The PDK used here is ASAP7 with modified .lib files: the timing, capacitance and power values were changed, while the .lef, .gds and wire RC files are unchanged. All results below are for the modified .lib, and differ from what the original PDK gives.

===== src/rtl/adpll_defs.sv =====
// Shared ADPLL definitions: FSM encodings and default widths used by the
// edge rate meter and the phase accumulator.
package adpll_defs;

    typedef enum logic [1:0] {
        ST_IDLE   = 2'd0,
        ST_SETTLE = 2'd1,
        ST_GATE   = 2'd2
    } erm_state_t;

    localparam int GATE_LOG2_DEF = 12;
    localparam int CNT_WIDTH_DEF = 12;

endpackage


===== src/rtl/sync_edge_detect.sv =====
// Brings an asynchronous level into the fpga_clk_i domain and flags each
// rising edge for exactly one cycle.
module sync_edge_detect #(
    parameter int SYNC_STAGES = 2
) (
    input  logic fpga_clk_i,
    input  logic reset_i,
    input  logic async_i,
    output logic rise_o
);

    logic [SYNC_STAGES-1:0] sync_q;
    logic                   hist_q;

    always_ff @(posedge fpga_clk_i) begin
        if (reset_i) begin
            sync_q <= '0;
            hist_q <= 1'b0;
        end else begin
            sync_q <= {sync_q[SYNC_STAGES-2:0], async_i};
            hist_q <= sync_q[SYNC_STAGES-1];
        end
    end

    assign rise_o = sync_q[SYNC_STAGES-1] & ~hist_q;

endmodule


===== src/rtl/edge_rate_meter.sv =====
// Counts rising edges of meas_clk_i over back-to-back gate windows of
// 2^GATE_LOG2 fpga_clk_i cycles and reports each completed window.
module edge_rate_meter
    import adpll_defs::*;
#(
    parameter int GATE_LOG2   = GATE_LOG2_DEF,
    parameter int CNT_WIDTH   = CNT_WIDTH_DEF,
    parameter int SYNC_STAGES = 2
) (
    input  logic                 fpga_clk_i,
    input  logic                 reset_i,
    input  logic                 enable_i,
    input  logic                 meas_clk_i,
    output logic [CNT_WIDTH-1:0] count_o,
    output logic                 valid_o,
    output logic                 overflow_o,
    output logic                 busy_o
);

    localparam int                   SETTLE_W = $clog2(SYNC_STAGES + 1);
    localparam logic [CNT_WIDTH-1:0] CNT_MAX  = '1;

    erm_state_t           state_q, state_d;
    logic [SETTLE_W-1:0]  settle_q;
    logic [GATE_LOG2-1:0] gate_q;
    logic                 settle_done, gate_last, count_en;

    logic                 rise_p0;
    logic [CNT_WIDTH-1:0] run_p1, run_nxt;
    logic                 sat_p1, sat_nxt;

    function automatic logic [CNT_WIDTH-1:0] sat_inc(input logic [CNT_WIDTH-1:0] v,
                                                     input logic inc);
        return (inc && (v != CNT_MAX)) ? v + 1'b1 : v;
    endfunction

    function automatic logic sat_hit(input logic [CNT_WIDTH-1:0] v, input logic inc);
        return inc && (v == CNT_MAX);
    endfunction

    // Stage p0: synchronized edge strobe
    sync_edge_detect #(
        .SYNC_STAGES(SYNC_STAGES)
    ) u_sync_edge (
        .fpga_clk_i(fpga_clk_i),
        .reset_i   (reset_i),
        .async_i   (meas_clk_i),
        .rise_o    (rise_p0)
    );

    always_ff @(posedge fpga_clk_i) begin
        if (reset_i) state_q <= ST_IDLE;
        else         state_q <= state_d;
    end

    // The terminal GATE cycle still completes even when enable_i falls.
    always_comb begin
        state_d = state_q;
        unique case (state_q)
            ST_IDLE:   if (enable_i) state_d = ST_SETTLE;
            ST_SETTLE: begin
                if (!enable_i)        state_d = ST_IDLE;
                else if (settle_done) state_d = ST_GATE;
            end
            ST_GATE:   if (!enable_i) state_d = ST_IDLE;
            default:   state_d = ST_IDLE;
        endcase
    end

    always_comb begin
        busy_o      = (state_q != ST_IDLE);
        count_en    = (state_q == ST_GATE);
        gate_last   = count_en && (gate_q == '1);
        settle_done = (state_q == ST_SETTLE) && (settle_q == SETTLE_W'(SYNC_STAGES));
    end

    always_ff @(posedge fpga_clk_i) begin
        if (reset_i) begin
            settle_q <= '0;
            gate_q   <= '0;
        end else begin
            settle_q <= ((state_q == ST_SETTLE) && !settle_done) ? settle_q + 1'b1 : '0;
            gate_q   <= count_en ? gate_q + 1'b1 : '0;
        end
    end

    assign run_nxt = sat_inc(run_p1, rise_p0);
    assign sat_nxt = sat_p1 | sat_hit(run_p1, rise_p0);

    // Stage p1: running count; result registers load on the terminal cycle
    always_ff @(posedge fpga_clk_i) begin
        if (reset_i) begin
            run_p1     <= '0;
            sat_p1     <= 1'b0;
            count_o    <= '0;
            overflow_o <= 1'b0;
            valid_o    <= 1'b0;
        end else begin
            valid_o <= gate_last;
            if (gate_last) begin
                count_o    <= run_nxt;
                overflow_o <= sat_nxt;
                run_p1     <= '0;
                sat_p1     <= 1'b0;
            end else if (count_en) begin
                run_p1 <= run_nxt;
                sat_p1 <= sat_nxt;
            end else begin
                run_p1 <= '0;
                sat_p1 <= 1'b0;
            end
        end
    end

endmodule


===== config.mk =====
export PLATFORM = asap7
export DESIGN_NAME = edge_rate_meter
export DESIGN_NICKNAME = d
export VERILOG_FILES = /design/src/rtl/adpll_defs.sv /design/src/rtl/sync_edge_detect.sv /design/src/rtl/edge_rate_meter.sv
export SDC_FILE = /design/constraint.sdc
export NUM_CORES = 1
export LEC_CHECK = 0
export BC_NLDM_LIB_FILES = /design/modified/asap7sc7p5t_AO_RVT_FF_nldm_211120.lib /design/modified/asap7sc7p5t_INVBUF_RVT_FF_nldm_220122.lib /design/modified/asap7sc7p5t_OA_RVT_FF_nldm_211120.lib /design/modified/asap7sc7p5t_SIMPLE_RVT_FF_nldm_211120.lib /design/modified/asap7sc7p5t_SEQ_RVT_FF_nldm_220123.lib
export BUFFER_PORTS_ARGS = -buffer_cell BUFx3_ASAP7_75t_R
export CAP_MARGIN = 5
export CORE_MARGIN = 1.5
export CORE_UTILIZATION = 50
export CORNER = BC
export CTS_CLUSTER_DIAMETER = 40
export DETAILED_ROUTE_END_ITERATION = 7
export HOLD_SLACK_MARGIN = 6.0
export PLACE_DENSITY = 0.73
export SLEW_MARGIN = 20
export SYNTH_ARGS = -nofsm -noshare
export SYNTH_HDL_FRONTEND = slang
export SYNTH_SLANG_ARGS = --single-unit
export TNS_END_PERCENT = 20

===== constraint.sdc =====
# times in ps, capacitances in fF
create_clock -name fpga_clk_i -period 155 [get_ports fpga_clk_i]
set_input_delay 38.75 -clock fpga_clk_i [delete_from_list [all_inputs] [get_ports fpga_clk_i]]
set_output_delay 38.75 -clock fpga_clk_i [all_outputs]
set_load 2 [all_outputs]

===== asap7_excerpts/config.mk =====
# From asap7/config.mk (excerpt)
# A value set with ?= is a default, which the design's own settings replace.
export DONT_USE_CELLS          = *x1p*_ASAP7* *xp*_ASAP7*
export DONT_USE_CELLS          += SDF* ICG*
export PLACE_DENSITY ?= 0.60
export MIN_ROUTING_LAYER       ?= M2
export MIN_CLK_ROUTING_LAYER   ?= M4
export MAX_ROUTING_LAYER       ?= M7

===== asap7_excerpts/tech.lef =====
# From asap7/lef/asap7_tech_1x_201209.lef (excerpt)
LAYER M2
  TYPE ROUTING ;
  DIRECTION HORIZONTAL ;
  WIDTH 0.018 ;
  PITCH 0.045 0.036 ;
END M2
LAYER M3
  TYPE ROUTING ;
  DIRECTION VERTICAL ;
  PITCH 0.036 ;
  WIDTH 0.018 ;
END M3
LAYER M4
  TYPE ROUTING ;
  DIRECTION HORIZONTAL ;
  PITCH 0.048 ;
  WIDTH 0.024 ;
END M4
LAYER M5
  TYPE ROUTING ;
  DIRECTION VERTICAL ;
  PITCH 0.048 ;
  WIDTH 0.024 ;
END M5
LAYER M6
  TYPE ROUTING ;
  DIRECTION HORIZONTAL ;
  PITCH 0.064 ;
  WIDTH 0.032 ;
END M6
LAYER M7
  TYPE ROUTING ;
  DIRECTION VERTICAL ;
  PITCH 0.064 ;
  WIDTH 0.032 ;
  TYPE ROUTING ;
  DIRECTION VERTICAL ;
END M7
# From asap7/lef/asap7sc7p5t_28_R_1x_220121a.lef (excerpt)
SITE asap7sc7p5t
  CLASS CORE ;
  SIZE 0.054 BY 0.270 ;
END asap7sc7p5t

===== asap7_excerpts/setRC.tcl =====
# From asap7/setRC.tcl (excerpt)
# kohm/um and fF/um, for estimates until the routed wires are extracted.
set_layer_rc -layer M2 -resistance 4.62311E-02 -capacitance 1.84542E-01
set_layer_rc -layer M3 -resistance 3.63251E-02 -capacitance 1.53955E-01
set_layer_rc -layer M4 -resistance 2.03083E-02 -capacitance 1.89434E-01
set_layer_rc -layer M5 -resistance 1.93005E-02 -capacitance 1.71593E-01
set_layer_rc -layer M6 -resistance 1.18619E-02 -capacitance 1.76146E-01
set_layer_rc -layer M7 -resistance 1.25311E-02 -capacitance 1.47030E-01
set_wire_rc -signal -resistance 3.23151E-02 -capacitance 1.73323E-01
set_wire_rc -clock -resistance 5.13971E-02 -capacitance 1.44549E-01

===== asap7_excerpts/modified/cells.lib =====
/* Modified .lib (not the original ASAP7 values) */
/* Excerpt of the modified library that the flow read. It holds, for a selection of cell families,
   the type with the most instances after synthesis (run 1). Some cells of the worst setup path
   after synthesis (run 1) are included. Delay tables are given for some arcs of that path, cut to
   the rows and columns near its slews and loads. The other tables are samples, cut to their first
   index points. Units and nominal conditions, the same in each file, are given once. Everything
   else is left out. */
/* /design/modified/asap7sc7p5t_AO_RVT_FF_nldm_211120.lib (modified) */
library (asap7sc7p5t_AO_RVT_FF_nldm_211120) {
  delay_model : table_lookup;
  capacitive_load_unit (1,ff);
  leakage_power_unit : "1pW";
  time_unit : "1ps";
  voltage_unit : "1V";
  nom_voltage : 0.77;
  lu_table_template (delay_template_7x7_x1) {
    variable_1 : input_net_transition;
    variable_2 : total_output_net_capacitance;
  }
  cell (AO21x1_ASAP7_75t_R) {
    area : 0.08748;
    leakage_power () {
      value : 148.447;
    }
    pin (Y) {
      direction : output;
      function : "(A1 * A2) + (B)";
      timing () {
        related_pin : "A1";
        timing_sense : positive_unate;
        timing_type : combinational;
        cell_rise (delay_template_7x7_x1) {
          index_1 ("5, 10");
          index_2 ("0.72, 1.44");
          values ( \
            "7.13719, 8.45385", \
            "7.64539, 8.96419" \
          );
        }
      }
    }
    pin (A1) {
      direction : input;
      capacitance : 0.936212;
    }
    pin (A2) {
      direction : input;
      capacitance : 0.957601;
    }
    pin (B) {
      direction : input;
      capacitance : 0.958039;
    }
  }
}
/* /design/modified/asap7sc7p5t_INVBUF_RVT_FF_nldm_220122.lib (modified) */
library (asap7sc7p5t_INVBUF_RVT_FF_nldm_211120) {
  lu_table_template (delay_template_7x7_x1) {
    variable_1 : input_net_transition;
    variable_2 : total_output_net_capacitance;
  }
  cell (BUFx2_ASAP7_75t_R) {
    area : 0.0729;
    leakage_power () {
      value : 183.525;
    }
    pin (Y) {
      direction : output;
      function : "A";
    }
    pin (A) {
      direction : input;
      capacitance : 0.675139;
    }
  }
  cell (BUFx6f_ASAP7_75t_R) {
    area : 0.1458;
    pin (Y) {
      direction : output;
      function : "A";
      timing () {
        related_pin : "A";
        timing_sense : positive_unate;
        timing_type : combinational;
        cell_fall (delay_template_7x7_x1) {
          index_1 ("10, 20");
          index_2 ("5.76, 11.52");
          values ( \
            "8.24126, 9.75975", \
            "9.94659, 11.4373" \
          );
        }
      }
    }
    pin (A) {
      direction : input;
      capacitance : 1.5598;
    }
  }
  cell (INVx1_ASAP7_75t_R) {
    area : 0.04374;
    leakage_power () {
      value : 53.4906;
    }
    pin (Y) {
      direction : output;
      function : "!A";
      timing () {
        related_pin : "A";
        timing_sense : negative_unate;
        timing_type : combinational;
        cell_rise (delay_template_7x7_x1) {
          index_1 ("5, 10, 20");
          index_2 ("0.72, 1.44, 2.88");
          values ( \
            "4.7877, 6.60815, 10.1729", \
            "6.15016, 8.15834, 11.707", \
            "8.0783, 10.7458, 14.9491" \
          );
        }
      }
    }
    pin (A) {
      direction : input;
      capacitance : 0.895668;
    }
  }
}
/* /design/modified/asap7sc7p5t_OA_RVT_FF_nldm_211120.lib (modified) */
library (asap7sc7p5t_OA_RVT_FF_nldm_211120) {
  lu_table_template (delay_template_7x7_x1) {
    variable_1 : input_net_transition;
    variable_2 : total_output_net_capacitance;
  }
  cell (OAI21x1_ASAP7_75t_R) {
    area : 0.11664;
    leakage_power () {
      value : 148.351;
    }
    pin (Y) {
      direction : output;
      function : "(!A1 * !A2) + (!B)";
      timing () {
        related_pin : "A1";
        timing_sense : negative_unate;
        timing_type : combinational;
        cell_rise (delay_template_7x7_x1) {
          index_1 ("5, 10");
          index_2 ("0.72, 1.44, 2.88");
          values ( \
            "4.19326, 5.24702, 7.28585", \
            "5.02124, 6.05847, 8.10354" \
          );
        }
      }
    }
    pin (A1) {
      direction : input;
      capacitance : 1.22682;
    }
    pin (A2) {
      direction : input;
      capacitance : 1.06813;
    }
    pin (B) {
      direction : input;
      capacitance : 1.3651;
    }
  }
}
/* /design/modified/asap7sc7p5t_SIMPLE_RVT_FF_nldm_211120.lib (modified) */
library (asap7sc7p5t_SIMPLE_RVT_FF_nldm_250407) {
  lu_table_template (delay_template_7x7) {
    variable_1 : input_net_transition;
    variable_2 : total_output_net_capacitance;
  }
  power_lut_template (power_template_7x7) {
    variable_1 : input_transition_time;
    variable_2 : total_output_net_capacitance;
  }
  cell (AND3x1_ASAP7_75t_R) {
    area : 0.08748;
    cell_leakage_power : 132.189;
    leakage_power () {
      value : 132.189;
    }
    pin (Y) {
      direction : output;
      function : "(A * B * C)";
      internal_power () {
        related_pin : "C";
        rise_power (power_template_7x7) {
          index_1 ("5, 10, 20");
          index_2 ("0.72, 1.44, 2.88");
          values ( \
            "0.423686, 0.435192, 0.449076", \
            "0.411193, 0.422575, 0.436502", \
            "0.399602, 0.407048, 0.419454" \
          );
        }
      }
    }
    pin (A) {
      direction : input;
      capacitance : 0.718654;
    }
    pin (B) {
      direction : input;
      capacitance : 0.673692;
    }
    pin (C) {
      direction : input;
      capacitance : 0.709959;
    }
  }
  cell (AND5x1_ASAP7_75t_R) {
    area : 0.11664;
    pin (Y) {
      direction : output;
      function : "(A * B * C * D * E)";
      timing () {
        related_pin : "C";
        timing_sense : positive_unate;
        timing_type : combinational;
        cell_rise (delay_template_7x7) {
          index_1 ("5, 10, 20, 40");
          index_2 ("5.76, 11.52");
          values ( \
            "30.2538, 41.7105", \
            "30.873, 42.3358", \
            "31.997, 43.4545", \
            "34.0513, 45.5476" \
          );
        }
      }
    }
    pin (A) {
      direction : input;
      capacitance : 0.622359;
    }
    pin (B) {
      direction : input;
      capacitance : 0.573143;
    }
    pin (C) {
      direction : input;
      capacitance : 0.571589;
    }
    pin (D) {
      direction : input;
      capacitance : 0.571234;
    }
    pin (E) {
      direction : input;
      capacitance : 0.616446;
    }
  }
  cell (NAND2x1_ASAP7_75t_R) {
    area : 0.08748;
    cell_leakage_power : 109.534;
    leakage_power () {
      value : 109.534;
    }
    pin (Y) {
      direction : output;
      function : "(!A) + (!B)";
      timing () {
        related_pin : "A";
        timing_sense : negative_unate;
        timing_type : combinational;
        cell_rise (delay_template_7x7) {
          index_1 ("5, 10, 20");
          index_2 ("0.72, 1.44");
          values ( \
            "6.82435, 8.58634", \
            "8.2667, 10.0392", \
            "10.819, 12.928" \
          );
        }
      }
    }
    pin (A) {
      direction : input;
      capacitance : 1.31636;
    }
    pin (B) {
      direction : input;
      capacitance : 1.31827;
    }
  }
  cell (NOR2x1_ASAP7_75t_R) {
    area : 0.08748;
    cell_leakage_power : 78.9014;
    leakage_power () {
      value : 78.9014;
    }
    pin (Y) {
      direction : output;
      function : "(!A * !B)";
      internal_power () {
        related_pin : "B";
        rise_power (power_template_7x7) {
          index_1 ("5, 10, 20");
          index_2 ("0.72, 1.44");
          values ( \
            "0.635227, 0.649907", \
            "0.618905, 0.631079", \
            "0.616021, 0.622198" \
          );
        }
      }
    }
    pin (A) {
      direction : input;
      capacitance : 1.10033;
    }
    pin (B) {
      direction : input;
      capacitance : 1.11523;
    }
  }
  cell (NOR3x2_ASAP7_75t_R) {
    area : 0.2916;
    pin (Y) {
      direction : output;
      function : "(!A * !B * !C)";
      timing () {
        related_pin : "A";
        timing_sense : negative_unate;
        timing_type : combinational;
        cell_rise (delay_template_7x7) {
          index_1 ("5, 10, 20");
          index_2 ("2.88, 5.76");
          values ( \
            "4.9353, 7.12331", \
            "5.69845, 7.8965", \
            "7.01434, 9.51182" \
          );
        }
      }
    }
    pin (A) {
      direction : input;
      capacitance : 2.92947;
    }
    pin (B) {
      direction : input;
      capacitance : 2.86379;
    }
    pin (C) {
      direction : input;
      capacitance : 2.6582;
    }
  }
  cell (OR3x1_ASAP7_75t_R) {
    area : 0.08748;
    cell_leakage_power : 104.842;
    leakage_power () {
      value : 104.842;
    }
    pin (Y) {
      direction : output;
      function : "(A) + (B) + (C)";
    }
    pin (A) {
      direction : input;
      capacitance : 0.862877;
    }
    pin (B) {
      direction : input;
      capacitance : 0.809407;
    }
    pin (C) {
      direction : input;
      capacitance : 0.853074;
    }
  }
  cell (OR4x2_ASAP7_75t_R) {
    area : 0.11664;
    pin (Y) {
      direction : output;
      function : "(A) + (B) + (C) + (D)";
      timing () {
        related_pin : "A";
        timing_sense : positive_unate;
        timing_type : combinational;
        cell_fall (delay_template_7x7) {
          index_1 ("20, 40");
          index_2 ("2.88, 5.76, 11.52");
          values ( \
            "22.9828, 26.4464, 32.1118", \
            "26.7007, 30.1389, 35.8089" \
          );
        }
      }
    }
    pin (A) {
      direction : input;
      capacitance : 0.867178;
    }
    pin (B) {
      direction : input;
      capacitance : 0.81044;
    }
    pin (C) {
      direction : input;
      capacitance : 0.807422;
    }
    pin (D) {
      direction : input;
      capacitance : 0.831224;
    }
  }
  cell (OR5x1_ASAP7_75t_R) {
    area : 0.11664;
    pin (Y) {
      direction : output;
      function : "(A) + (B) + (C) + (D) + (E)";
      timing () {
        related_pin : "E";
        timing_sense : positive_unate;
        timing_type : combinational;
        cell_fall (delay_template_7x7) {
          index_1 ("10, 20");
          index_2 ("1.44, 2.88, 5.76");
          values ( \
            "23.4373, 26.8446, 32.4509", \
            "24.3989, 27.8014, 33.3994" \
          );
        }
      }
    }
    pin (A) {
      direction : input;
      capacitance : 0.748889;
    }
    pin (B) {
      direction : input;
      capacitance : 0.689671;
    }
    pin (C) {
      direction : input;
      capacitance : 0.687026;
    }
    pin (D) {
      direction : input;
      capacitance : 0.687562;
    }
    pin (E) {
      direction : input;
      capacitance : 0.741377;
    }
  }
  cell (XOR2x2_ASAP7_75t_R) {
    area : 0.16038;
    cell_leakage_power : 242.889;
    leakage_power () {
      value : 242.889;
    }
    pin (Y) {
      direction : output;
      function : "(A * !B) + (!A * B)";
      timing () {
        related_pin : "A";
        timing_sense : non_unate;
        timing_type : combinational;
        cell_rise (delay_template_7x7) {
          index_1 ("5, 10, 20");
          index_2 ("1.44, 2.88, 5.76");
          values ( \
            "13.3784, 14.8757, 17.4245", \
            "14.2282, 15.7279, 18.2762", \
            "15.7062, 17.2071, 19.757" \
          );
        }
      }
    }
    pin (A) {
      direction : input;
      capacitance : 1.36428;
    }
    pin (B) {
      direction : input;
      capacitance : 1.48198;
    }
  }
}
/* /design/modified/asap7sc7p5t_SEQ_RVT_FF_nldm_220123.lib (modified) */
library (asap7sc7p5t_SEQ_RVT_FF_nldm_220123) {
  lu_table_template (delay_template_7x7) {
    variable_1 : input_net_transition;
    variable_2 : total_output_net_capacitance;
  }
  power_lut_template (passive_power_template_7x1) {
    variable_1 : input_transition_time;
  }
  cell (DFFHQNx1_ASAP7_75t_R) {
    area : 0.2916;
    leakage_power () {
      value : 236.596;
    }
    pin (QN) {
      direction : output;
      function : "IQN";
      timing () {
        related_pin : "CLK";
        timing_sense : non_unate;
        timing_type : rising_edge;
        cell_fall (delay_template_7x7) {
          index_1 ("5, 10");
          index_2 ("2.88, 5.76");
          values ( \
            "30.3428, 36.8106", \
            "31.4593, 37.9264" \
          );
        }
      }
    }
    pin (CLK) {
      direction : input;
      capacitance : 0.52723;
      internal_power () {
        when : "(!D * !QN)";
        fall_power (passive_power_template_7x1) {
          index_1 ("5, 10, 20");
          values ( \
            "0.627747, 0.62268, 0.61817" \
          );
        }
      }
    }
    pin (D) {
      direction : input;
      capacitance : 0.627563;
    }
    ff (IQN,IQNN) {
      clocked_on : "CLK";
      next_state : "!D";
    }
  }
}

The following results are with the modified .lib, not the original.
* Word level (Yosys, flattened, before mapping) *
Index checks and enable logic that the tools add are counted.

word-level totals
  register bits = 46
  bits of input ports = 4
  output and inout bits = 15
  logic and storage cells = 45

operators by class
  add/subtract/negate cells = 3
  equality and inequality tests = 9
  muxes and demuxes = 6
  bitwise logic cells = 5
  reductions and logical operators = 12

operators by type and width
  kind                                                                    number
  12-bit by 1-bit adder with 12-bit output (second input constant)        2
  12-bit equality test (second input constant)                            2
  12-bit two-way mux                                                      1
  12-bit inequality test (second input constant)                          1
  2-bit two-way mux                                                       4
  2-bit case mux with 3 select lines                                      1
  1-bit logical AND                                                       5
  2-bit equality test (second input constant)                             2
  2-bit inequality test (second input constant)                           2
  2-bit OR reduction                                                      2
  3-bit inequality test (second input constant)                           1
  1-bit inverter                                                          3
  3-bit AND reduction                                                     1
  3-bit OR reduction                                                      1
  2-bit by 1-bit adder with 2-bit output (second input constant)          1
  2-bit by 1-bit equality test with 1-bit output (second input constant)  1
  2-bit logical NOT                                                       1
  2-bit nonzero test                                                      1
  1-bit bitwise AND                                                       1
  1-bit logical NOT                                                       1
  1-bit bitwise OR                                                        1

* Longest topological paths before layout *
Gate-level depths: netlist (run 1).

  word-level depth = 6
  depth in mapped cells = 7
  depth with buffers taken out = 6

* Modules after synthesis *
A second synthesis (run 1) with hierarchy kept.

unflattened totals
  cells, all modules = 209
  area, all modules = 28.898 um^2

by module, submodules not included
  module            instances  cells an instance  area an instance (um^2)
  edge_rate_meter   1          200                27.440
  sync_edge_detect  1          9                  1.458

* Worst setup path before layout (run 1) *
No wires, ideal clock.

  path kind = flip-flop to flip-flop
  from = register gate_q[0]
  to = register count_o[5]
  library setup time = 10.7 ps
  arrival = 139.4 ps
  setup slack = 4.9 ps
  cell stages (with the launch flop) = 8
  cell sequence = DFFHQNx1 OR4x2 OR5x1 BUFx6f NOR3x2 BUFx3 AND5x1 OR3x2

on the way
  longest elaborated chain between the ends = 2

RTL lines
  item                      RTL line                source
  start: declaration        edge_rate_meter.sv:25   logic [GATE_LOG2-1:0] gate_q;
  start signal: assignment  edge_rate_meter.sv:83   gate_q <= count_en ? gate_q + 1'b1 : '0;
  12-bit equality test      edge_rate_meter.sv:73   gate_last = count_en && (gate_q == '1);
  1-bit logical AND         edge_rate_meter.sv:73
  end signal: assignment    edge_rate_meter.sv:101  count_o <= run_nxt;
  end: declaration          edge_rate_meter.sv:14   output logic [CNT_WIDTH-1:0] count_o,

No other way between the ends.
A chain may end at the register's enable or synchronous reset.

* Worst setup path after layout (run 1) *
  from = register gate_q[3]
  to = register count_o[6]

Same word-level chain as after synthesis.

* The excerpt's cells in the synthesized netlist (run 1) *
cells by type
  library cell      number  area of all instances (um^2)
  DFFHQNx1          46      13.414
  INVx1             25      1.094
  AND3x1            19      1.662
  NOR2x1            15      1.312
  NAND2x1           12      1.050
  OR3x1             11      0.962
  AO21x1            6       0.525
  XOR2x2            5       0.802
  OAI21x1           5       0.583
  BUFx2             4       0.292
  AND5x1            3       0.350
  BUFx6f            2       0.292
  OR5x1             2       0.233
  NOR3x2            1       0.292
  OR4x2             1       0.117
  other types (19)  53      5.905
  all cells         210     28.883

* Cell delays on the worst setup path before layout (run 1) *
No wires, ideal clock.

start of the path
  path kind = flip-flop to flip-flop
  clock arrival at the launching flip-flop = 0.0 ps

arc by arc
  library cell  arc        transitions   input slew (ps)  load capacitance (fF)  arc delay (ps)
  DFFHQNx1      CLK to QN  rise to fall  0.0              4.91                   33.8
  OR4x2         A to Y     fall to fall  25.0             4.85                   26.3
  OR5x1         E to Y     fall to fall  13.9             1.56                   24.1
  BUFx6f        A to Y     fall to fall  10.5             8.23                   9.0
  NOR3x2        A to Y     fall to rise  5.7              3.52                   5.5
  BUFx3         A to Y     rise to rise  9.6              9.34                   11.5
  AND5x1        C to Y     rise to rise  11.9             0.79                   21.2
  OR3x2         B to Y     rise to rise  9.6              0.63                   8.1

end of the path
  arrival = 139.4 ps
  required time = 144.3 ps
  setup slack = 4.9 ps

The following results are with the modified .lib, not the original.
==> run summary, run 1 <==
status: completed
CTS tree: done
setup TNS: 0 ps
mapped cell area: 28.9 um^2
Avg WL per Cell: 1.49 um
syn_area_per_cell: 0.138 um^2
Critical Path End Type: flop
internal reg-to-reg setup slack: 13 ps
WP data arrival: 159 ps
DP HPWL: 324 um
Area growth syn-to-layout: 14.6%
vias: 1806
Data required, critical path: 171 ps
worst-path fanout max: 11
number of port buffers: 18
row count: 27
GPL Wtd Cong: 0.511
Worst-path clk slew: 16 ps
DIE AREA: 112 um^2
DR iter-0 viols: 43
commonest non-fill, non-tap cells in the layout: DFFHQNx1, BUFx3, INVx1
Num CTS Buffers: 5
gr ovfl total: 0
vias in the first global route: 1708
pwr dens: 18000 mW/mm^2
crit path kind: reg -> reg
Max-Cap Viols: 0
clk_skew: 2.27 ps
fmax: 7030 MHz
Warnings, synthesis: 1
Synth Instances: 210
Pleak: 36.7 nW
fin crit share: 91.8%
Global Route Usage Sum: 5.05%
PostCTS Resize Cnt: 0
peak supply drop: 3.71 mV
FF+latch count, synth: 46
DRC: 0
Post-Syn Nets: 214
clk buf depth: 2
# IOs: 19
Hold Buf Count CTS: 0
Fillers: 288
Setup Fix Bufs, Post-CTS: 0
Final Max Tran Viols: 0
commonest non-fill, non-tap cell in the layout: DFFHQNx1
largest net degree at the start of global routing: 17
Yosys cell types: 34
relative slew slack: 87.4%
Die Span Y: 10.6 um
final hold vios: 0
1st-pass router iterations: 2
CTS Root Cell: BUFx2
setup violators final: 0
setup repair after global routing missed its margin: false
worst min path class: in -> reg
n_diodes: 0
Final nets: 246
FF/Latch Area: 13.4 um^2
Initial Utilization: 52.4%
layout cell share with drive strength beyond 1: 31.8%
clock latency on the worst-skew pair: 22 ps
Die Width: 10.6 um
Util after Layout: 60.1%
via/cell ratio: 6.10
register area share after synthesis: 46.4%
antenna-violating nets left: 0
H-tree lvl count: 2
Tmin final: 142 ps
area of the multi-input gates: 13.6 um^2
CP startpoint kind: flop
Core Region: 55.1 um^2
clock sink count: 46
Post-Route WL: 441 um
Tightest Pin Transition: 40.3 ps
first-pass GRT wire length: 738 um
-- through the flow --
step	cell area, um^2	instances	hold slack (ps)	setup slack [ps]	power (W)
after floorplan	28.9	210	21.8	4.87	0.000413
after global placement	32.6	289	22.0	11.1	0.000418
after detailed placement	32.6	289	22.0	10.0	0.000418
after CTS	33.1	296	20.5	12.4	0.000598
after global routing	33.1	296	18.4	7.89	0.000609
final	33.1	296	20.4	12.7	0.000596
-- area by class of cell --
cell class,instances,area share (%)
repair buffers,32,8.46
inverters,26,3.48
well taps,54,4.76
clock buffers,7,1.54
multi-input cells,131,41.2
flip-flops and latches,46,40.5
-- synthesized netlist by cell type (all sizes together) --
| cell type | number | share of area (%) |
|---|---|---|
| AND3 | 19 | 5.8 |
| NAND3 | 1 | 0.56 |
| NOR2 | 15 | 4.5 |
| NOR3 | 2 | 1.6 |
| INV | 26 | 4.0 |
| OR4 | 6 | 2.2 |
| AO22 | 3 | 1.4 |
| AND2 | 13 | 4.1 |
| AO221 | 1 | 0.50 |
| OR5 | 2 | 0.81 |
| AO21 | 6 | 1.8 |
| AOI211 | 2 | 1.2 |
| DFFHQN | 46 | 46 |
| AND4 | 3 | 1.1 |
| AND5 | 3 | 1.2 |
| OR3 | 15 | 4.8 |
| XOR2 | 5 | 2.8 |
| NAND2 | 14 | 4.6 |
| BUF | 7 | 2.3 |
| XNOR2 | 3 | 1.7 |
| OA21 | 3 | 1.1 |
| OAI21 | 5 | 2.0 |
| OR2 | 5 | 1.5 |
| AO32 | 3 | 1.2 |
| AOI21 | 2 | 0.81 |
-- worst paths after layout --
path	start	to	depth (start not counted)
worst max-delay path	gate_q[3]	count_o[6]	7
worst min-delay path	enable_i	state_q[1]	2
worst max register to register	gate_q[3]	count_o[6]	7
worst min register to register	u_sync_edge.sync_q[0]	u_sync_edge.sync_q[1]	1
-- layer usage --
| metal | vias to the layer above | wire length, um | GRT usage (%) |
|---|---|---|---|
| M1 | 766 | - | - |
| M2 | 973 | 198 | 11.3 |
| M3 | 52 | 198 | 9.33 |
| M4 | 15 | 30 | 2.02 |
| M5 | 0 | 14 | 2.09 |
| M6 | 0 | 0 | 0 |
| M7 | - | 0 | 0 |
-- logic make-up after synthesis --
| kind of cell | after synthesis | synth area share [%] |
|---|---|---|
| flops | 46 | 46.4 |
| buf+inv | 33 | 6.31 |
| compound gates | 25 | 9.99 |
| xor+xnor | 8 | 4.44 |
| simple gates | 98 | 32.8 |
-- worst max-delay path, cell delays in order, from the launching register on --
cell and delay [ps]:
DFFHQNx1 30, OR4x2 22, OR5x1 24, BUFx3 11
NOR3x2 13, NAND2x2 12, INVx2 11, AO32x1 11
-- where the power goes --
part | internal [W] | switching (W) | leakage (nW)
clock network | 0.0000537 | 0.000138 | 0.642
logic | 0.00000617 | 0.0000106 | 24.2
registers | 0.000385 | 0.00000215 | 11.9
total | 0.000445 | 0.000151 | 36.7
-- state kept, by name, indices dropped and copies added, names as in the netlist --
signal	cells
u_sync_edge.sync_q	2
sat_p1	1
valid_o	1
gate_q	12
count_o	12
state_q	2
run_p1	12
u_sync_edge.hist_q	1
overflow_o	1
settle_q	2
Note: power is estimated with default switching activity, not from simulation.
==> run 2, diff against run 1 <==
--- a/config.mk
+++ b/config.mk
@@ -14,7 +14,7 @@
 export CTS_CLUSTER_DIAMETER = 40
 export DETAILED_ROUTE_END_ITERATION = 7
 export HOLD_SLACK_MARGIN = 6.0
-export PLACE_DENSITY = 0.73
+export PLACE_DENSITY_LB_ADDON = 0.25
 export SLEW_MARGIN = 20
 export SYNTH_ARGS = -nofsm -noshare
 export SYNTH_HDL_FRONTEND = slang
The following results are with the modified .lib, not the original.
==> run 2 against run 1 <==
  * Register-to-register slack worse by 2 ps
  * Cell count grew 0.34%
  * Maximum frequency is 1.5% lower
  * Critical endpoint is now run_p1[10]
  * Largest power group unchanged
==> run summary, run 2 (synthesis gave the netlist of run 1 again) <==
Int Pwr: 0.000496 W
Tmin final: 144 ps
Final Max Tran Viols: 0
number of port buffers: 18
Num CTS Buffers: 5
clk_skew: 3.21 ps
1st-pass router iterations: 2
pwr dens: 19800 mW/mm^2
worst-path fanout max: 14
vias: 1789
setup violators final: 0
Max-Cap Viols: 0
CTS tree: done
CP startpoint kind: flop
# IOs: 19
H-tree lvl count: 2
GPL Wtd Cong: 0.528
Worst-path clk slew: 18 ps
setup TNS: 0 ps
Tightest Pin Transition: 37.0 ps
setup repair after global routing missed its margin: false
net load switching power: 0.000165 W
Comb power frac: 2.5%
vias in the first global route: 1676
biggest regs: count_o: 12 flops, gate_q: 12 flops, run_p1: 12 flops
Final nets: 246
Net Sw Frac: 25.0%
antenna-violating nets left: 0
Avg WL per Cell: 1.51 um
clock latency on the worst-skew pair: 23 ps
slowest CP cell: DFFHQNx1
largest net degree at the start of global routing: 17
DP HPWL: 330 um
clk buf depth: 2
Data required, critical path: 177 ps
relative slew slack: 88.4%
CTS Root Cell: BUFx2
Pleak: 37.3 nW
fin crit share: 93.2%
status: completed
Initial Utilization: 52.4%
layout cell share with drive strength beyond 1: 32.1%
Fillers: 299
Post-Route WL: 447 um
Area growth syn-to-layout: 15.7%
DRT M2 WL: 203 um
peak supply drop: 5.13 mV
commonest non-fill, non-tap cell in the layout: DFFHQNx1
crit path kind: reg -> reg
PostCTS Resize Cnt: 0
final hold vios: 0
M3 routed WL: 202 um
M4 routed WL: 28 um
n_diodes: 0
DIE AREA: 112 um^2
hold_ws: 19.8 ps
Crit path largest cell delay: 33 ps
via/cell ratio: 6.02
commonest non-fill, non-tap cells in the layout: DFFHQNx1, BUFx3, INVx1
Setup Fix Bufs, Post-CTS: 0
gr ovfl total: 0
fmax: 6920 MHz
Die Width: 10.6 um
CP cell instances: OR4x2 > OR5x1 > OR3x2 > AND2x4 > AND2x2
Core Region: 55.1 um^2
clock group share of total power: 39.0%
Hold Buf Count CTS: 0
DR iter-0 viols: 38
Critical Path End Type: flop
Die Span Y: 10.6 um
first-pass GRT wire length: 743 um
Global Route Usage Sum: 5.15%
WP data arrival: 166 ps
Reg power frac: 58.5%
DRC: 0
worst min path class: in -> reg
clock sink count: 46
row count: 27
## run 2: changes by cell type in the layout (fill, tap and decap cells not counted)
cell    before  now
BUFx12       0    1
INVx3        0    1
BUFx8        0    1
BUFx2        7    5
## run 2: worst max-delay path: cells and delay by family (launching register included)
kind             cells  cell delay, ps
DFF                  1              33
and+or+nand+nor      5             105
## run 2: path summary, 6_finish.rpt
| kind | from | endpoint | slack, ps | cells after the start |
|---|---|---|---|---|
| worst max-delay path | gate_q[2] | run_p1[10] | 11 | 5 |
| worst min-delay path | meas_clk_i | u_sync_edge.sync_q[0] | 20 | 2 |
| worst max register to register | gate_q[2] | run_p1[10] | 11 | 5 |
| worst min register to register | u_sync_edge.sync_q[0] | u_sync_edge.sync_q[1] | 22 | 1 |
## run 2: area by class of cell
cell class / instances / area [um^2] / area share (%)
well taps: 54 / 1.57 / 4.71
clock buffers: 7 / 0.773 / 2.31
inverters: 26 / 1.15 / 3.45
flip-flops and latches: 46 / 13.4 / 40.1
multi-input cells: 131 / 13.6 / 40.8
clock inverters: 1 / 0.0729 / 0.218
repair buffers: 32 / 2.80 / 8.37
## run 2: layer usage
metal / GRT usage [%] / part of all wire [%] / up-vias
M1: - / - / 767
M2: 12.0 / 45 / 952
M3: 9.47 / 45 / 57
M4: 2.24 / 6.3 / 13
M5: 1.49 / 2.7 / 0
M6: 0 / 0 / 0
M7: 0 / 0 / -
## run 2: through the flow
| stage | total power, W | std cells | utilization, % | cell area [um^2] | setup slack (ps) |
|---|---|---|---|---|---|
| after global placement | 0.000418 | 289 | 59.1 | 32.6 | 12.3 |
| after CTS | 0.000665 | 297 | 60.7 | 33.4 | 11.7 |
| after global routing | 0.000678 | 297 | 60.7 | 33.4 | 6.88 |
| after detailed placement | 0.000418 | 289 | 59.1 | 32.6 | 9.82 |
| after floorplan | 0.000413 | 210 | - | 28.9 | 4.87 |
| final | 0.000661 | 297 | 60.7 | 33.4 | 10.5 |
## run 2: power by group through the flow
stage | logic (W) | clock network, W | registers, W
finish | 0.0000168 | 0.000258 | 0.000387
global route | 0.0000176 | 0.000274 | 0.000386
CTS | 0.0000168 | 0.000261 | 0.000387
detailed placement | 0.0000168 | 0 | 0.000401
global placement | 0.0000168 | 0 | 0.000401
floorplan | 0.0000110 | 0 | 0.000402
==> run 3, diff against run 2 <==
--- a/config.mk
+++ b/config.mk
@@ -7,7 +7,6 @@
 export LEC_CHECK = 0
 export BC_NLDM_LIB_FILES = /design/modified/asap7sc7p5t_AO_RVT_FF_nldm_211120.lib /design/modified/asap7sc7p5t_INVBUF_RVT_FF_nldm_220122.lib /design/modified/asap7sc7p5t_OA_RVT_FF_nldm_211120.lib /design/modified/asap7sc7p5t_SIMPLE_RVT_FF_nldm_211120.lib /design/modified/asap7sc7p5t_SEQ_RVT_FF_nldm_220123.lib
 export BUFFER_PORTS_ARGS = -buffer_cell BUFx3_ASAP7_75t_R
-export CAP_MARGIN = 5
 export CORE_MARGIN = 1.5
 export CORE_UTILIZATION = 50
 export CORNER = BC
@@ -15,6 +14,7 @@
 export DETAILED_ROUTE_END_ITERATION = 7
 export HOLD_SLACK_MARGIN = 6.0
 export PLACE_DENSITY_LB_ADDON = 0.25
+export REMOVE_ABC_BUFFERS = 1
 export SLEW_MARGIN = 20
 export SYNTH_ARGS = -nofsm -noshare
 export SYNTH_HDL_FRONTEND = slang
The following results are with the modified .lib, not the original.
==> run 3 against run 2 <==
  * Routed wire length decreased by 1.8%
  * Largest power group unchanged
  * Count of clock-buffer cells in the layout fell by 1
  * First-iteration DRC count fell by 11%
  * Register-to-register slack worse by 5 ps
  * Global-route usage shrank 0.23 points
  * Clock power fell by 7%
  * Sequential share of layout area rose by 0.12 points
  * Worst hold slack worse by 1.1 ps
  * Sequential cell count unchanged
==> run summary, run 3 (synthesis gave the netlist of run 1 again) <==
worst min path class: in -> reg
DIE AREA: 112 um^2
layout cell share with drive strength beyond 1: 32.1%
largest net degree at the start of global routing: 17
status: completed
Worst Hold Launch: meas_clk_i
worst hold path cell count: 2
FF/Latch Area: 13.4 um^2
fmax: 6670 MHz
Initial Utilization: 52.4%
vias: 1817
max layer used: M5
Area growth syn-to-layout: 15.4%
Die Width: 10.6 um
WHS Endpoint: u_sync_edge.sync_q[0]
Die Span Y: 10.6 um
Core Region: 55.1 um^2
Post-Route WL: 439 um
Util after Layout: 60.5%
first-pass GRT wire length: 726 um
commonest non-fill, non-tap cells in the layout: DFFHQNx1, BUFx3, INVx1
row count: 27
r2r worst-path depth: 5
crit path kind: reg -> reg
crit path from: gate_q[3]
biggest regs: count_o: 12 flops, gate_q: 12 flops, run_p1: 12 flops
Data required, critical path: 174 ps
DP HPWL: 319 um
M4 routed WL: 27 um
number of port buffers: 18
Final nets: 246
setup repair after global routing missed its margin: false
worst-path fanout max: 14
Avg WL per Cell: 1.48 um
final hold vios: 0
Max-Cap Viols: 0
clk buf depth: 2
relative slew slack: 88.5%
Tightest Pin Transition: 36.9 ps
setup violators final: 0
pwr dens: 19300 mW/mm^2
DRC: 0
Pleak: 37.2 nW
DR iter-0 viols: 34
fin crit share: 96.7%
Global Route Usage Sum: 4.92%
via/cell ratio: 6.12
Fillers: 295
slowest CP cell: OR3x2
antenna-violating nets left: 0
Worst-path clk slew: 21 ps
internal reg-to-reg setup slack: 5 ps
# IOs: 19
Setup Fix Bufs, Post-CTS: 0
H-tree lvl count: 2
Final Max Tran Viols: 0
area of the multi-input gates: 13.6 um^2
Hold Buf Count CTS: 0
clock sink count: 46
1st-pass router iterations: 2
peak supply drop: 5.49 mV
WP data arrival: 169 ps
Crit path largest cell delay: 32 ps
CTS Root Cell: BUFx2
CTS tree: done
DRT M2 WL: 199 um
Num CTS Buffers: 5
M3 routed WL: 204 um
CP startpoint kind: flop
CP cell instances: OR4x2 > OR5x1 > OR3x2 > AND2x4 > AND2x2
vias in the first global route: 1678
GPL Wtd Cong: 0.533
final instance area: 33.3 um^2
gr ovfl total: 0
commonest non-fill, non-tap cell in the layout: DFFHQNx1
launch point of the worst reg-to-reg path: gate_q[3]
Critical Path End Type: flop
clock latency on the worst-skew pair: 24 ps
Tmin final: 150 ps
FF-to-FF End: run_p1[9]
clk_skew: 3.90 ps
n_diodes: 0
Post-Place Cell Area: 32.6 um^2
PostCTS Resize Cnt: 0
[run 3: cell types whose count changed in the layout (fill, tap and decap cells not counted), sizes merged]
cell / delta
BUF: -1
INV: +1
[run 3: area by class of cell]
class / count / area share [%]
clock inverter: 2 / 0.437
tap: 54 / 4.72
multi-input combinational: 131 / 40.9
sequential: 46 / 40.2
inverter: 26 / 3.46
timing repair buffer: 32 / 8.40
clock buffer: 6 / 1.79
[run 3: power by group]
| part | internal, W | switching (W) |
|---|---|---|
| Combinational | 0.00000618 | 0.0000106 |
| Clock | 0.0000824 | 0.000158 |
| Sequential | 0.000384 | 0.00000219 |
[run 3: stage by stage]
step / std cells / worst slack [ps] / total power (W) / hold WS, ps / TNS (ps)
finish: 297 / 5.17 / 0.000644 / 18.7 / 0
global route: 297 / 1.58 / 0.000657 / 17.1 / 0
CTS: 297 / 4.38 / 0.000646 / 18.6 / 0
detailed placement: 289 / 6.60 / 0.000418 / 22.3 / 0
global placement: 289 / 8.29 / 0.000418 / 22.0 / 0
floorplan: 203 / -6.11 / 0.000410 / 21.6 / -57.6
[run 3: how the worst max path moves through the flow]
stage,endpoint,slack (ps),depth (start not counted)
floorplan,count_o[5],-6,5
global placement,run_p1[1],8,5
detailed placement,run_p1[1],7,5
CTS,run_p1[8],4,5
global route,run_p1[8],2,5
finish,run_p1[9],5,5
[run 3: worst max-delay path, delay by kind of cell (launching register included)]
kind / cells / cell delay, ps
flip-flops: 1 / 31
AND/OR/NAND/NOR: 5 / 114
[run 3: layer usage]
metal	up-vias	track usage [%]
M3	70	9.69
M6	0	0
M5	0	1.12
M2	969	11.1
M4	11	1.98
M1	767	-
M7	-	0
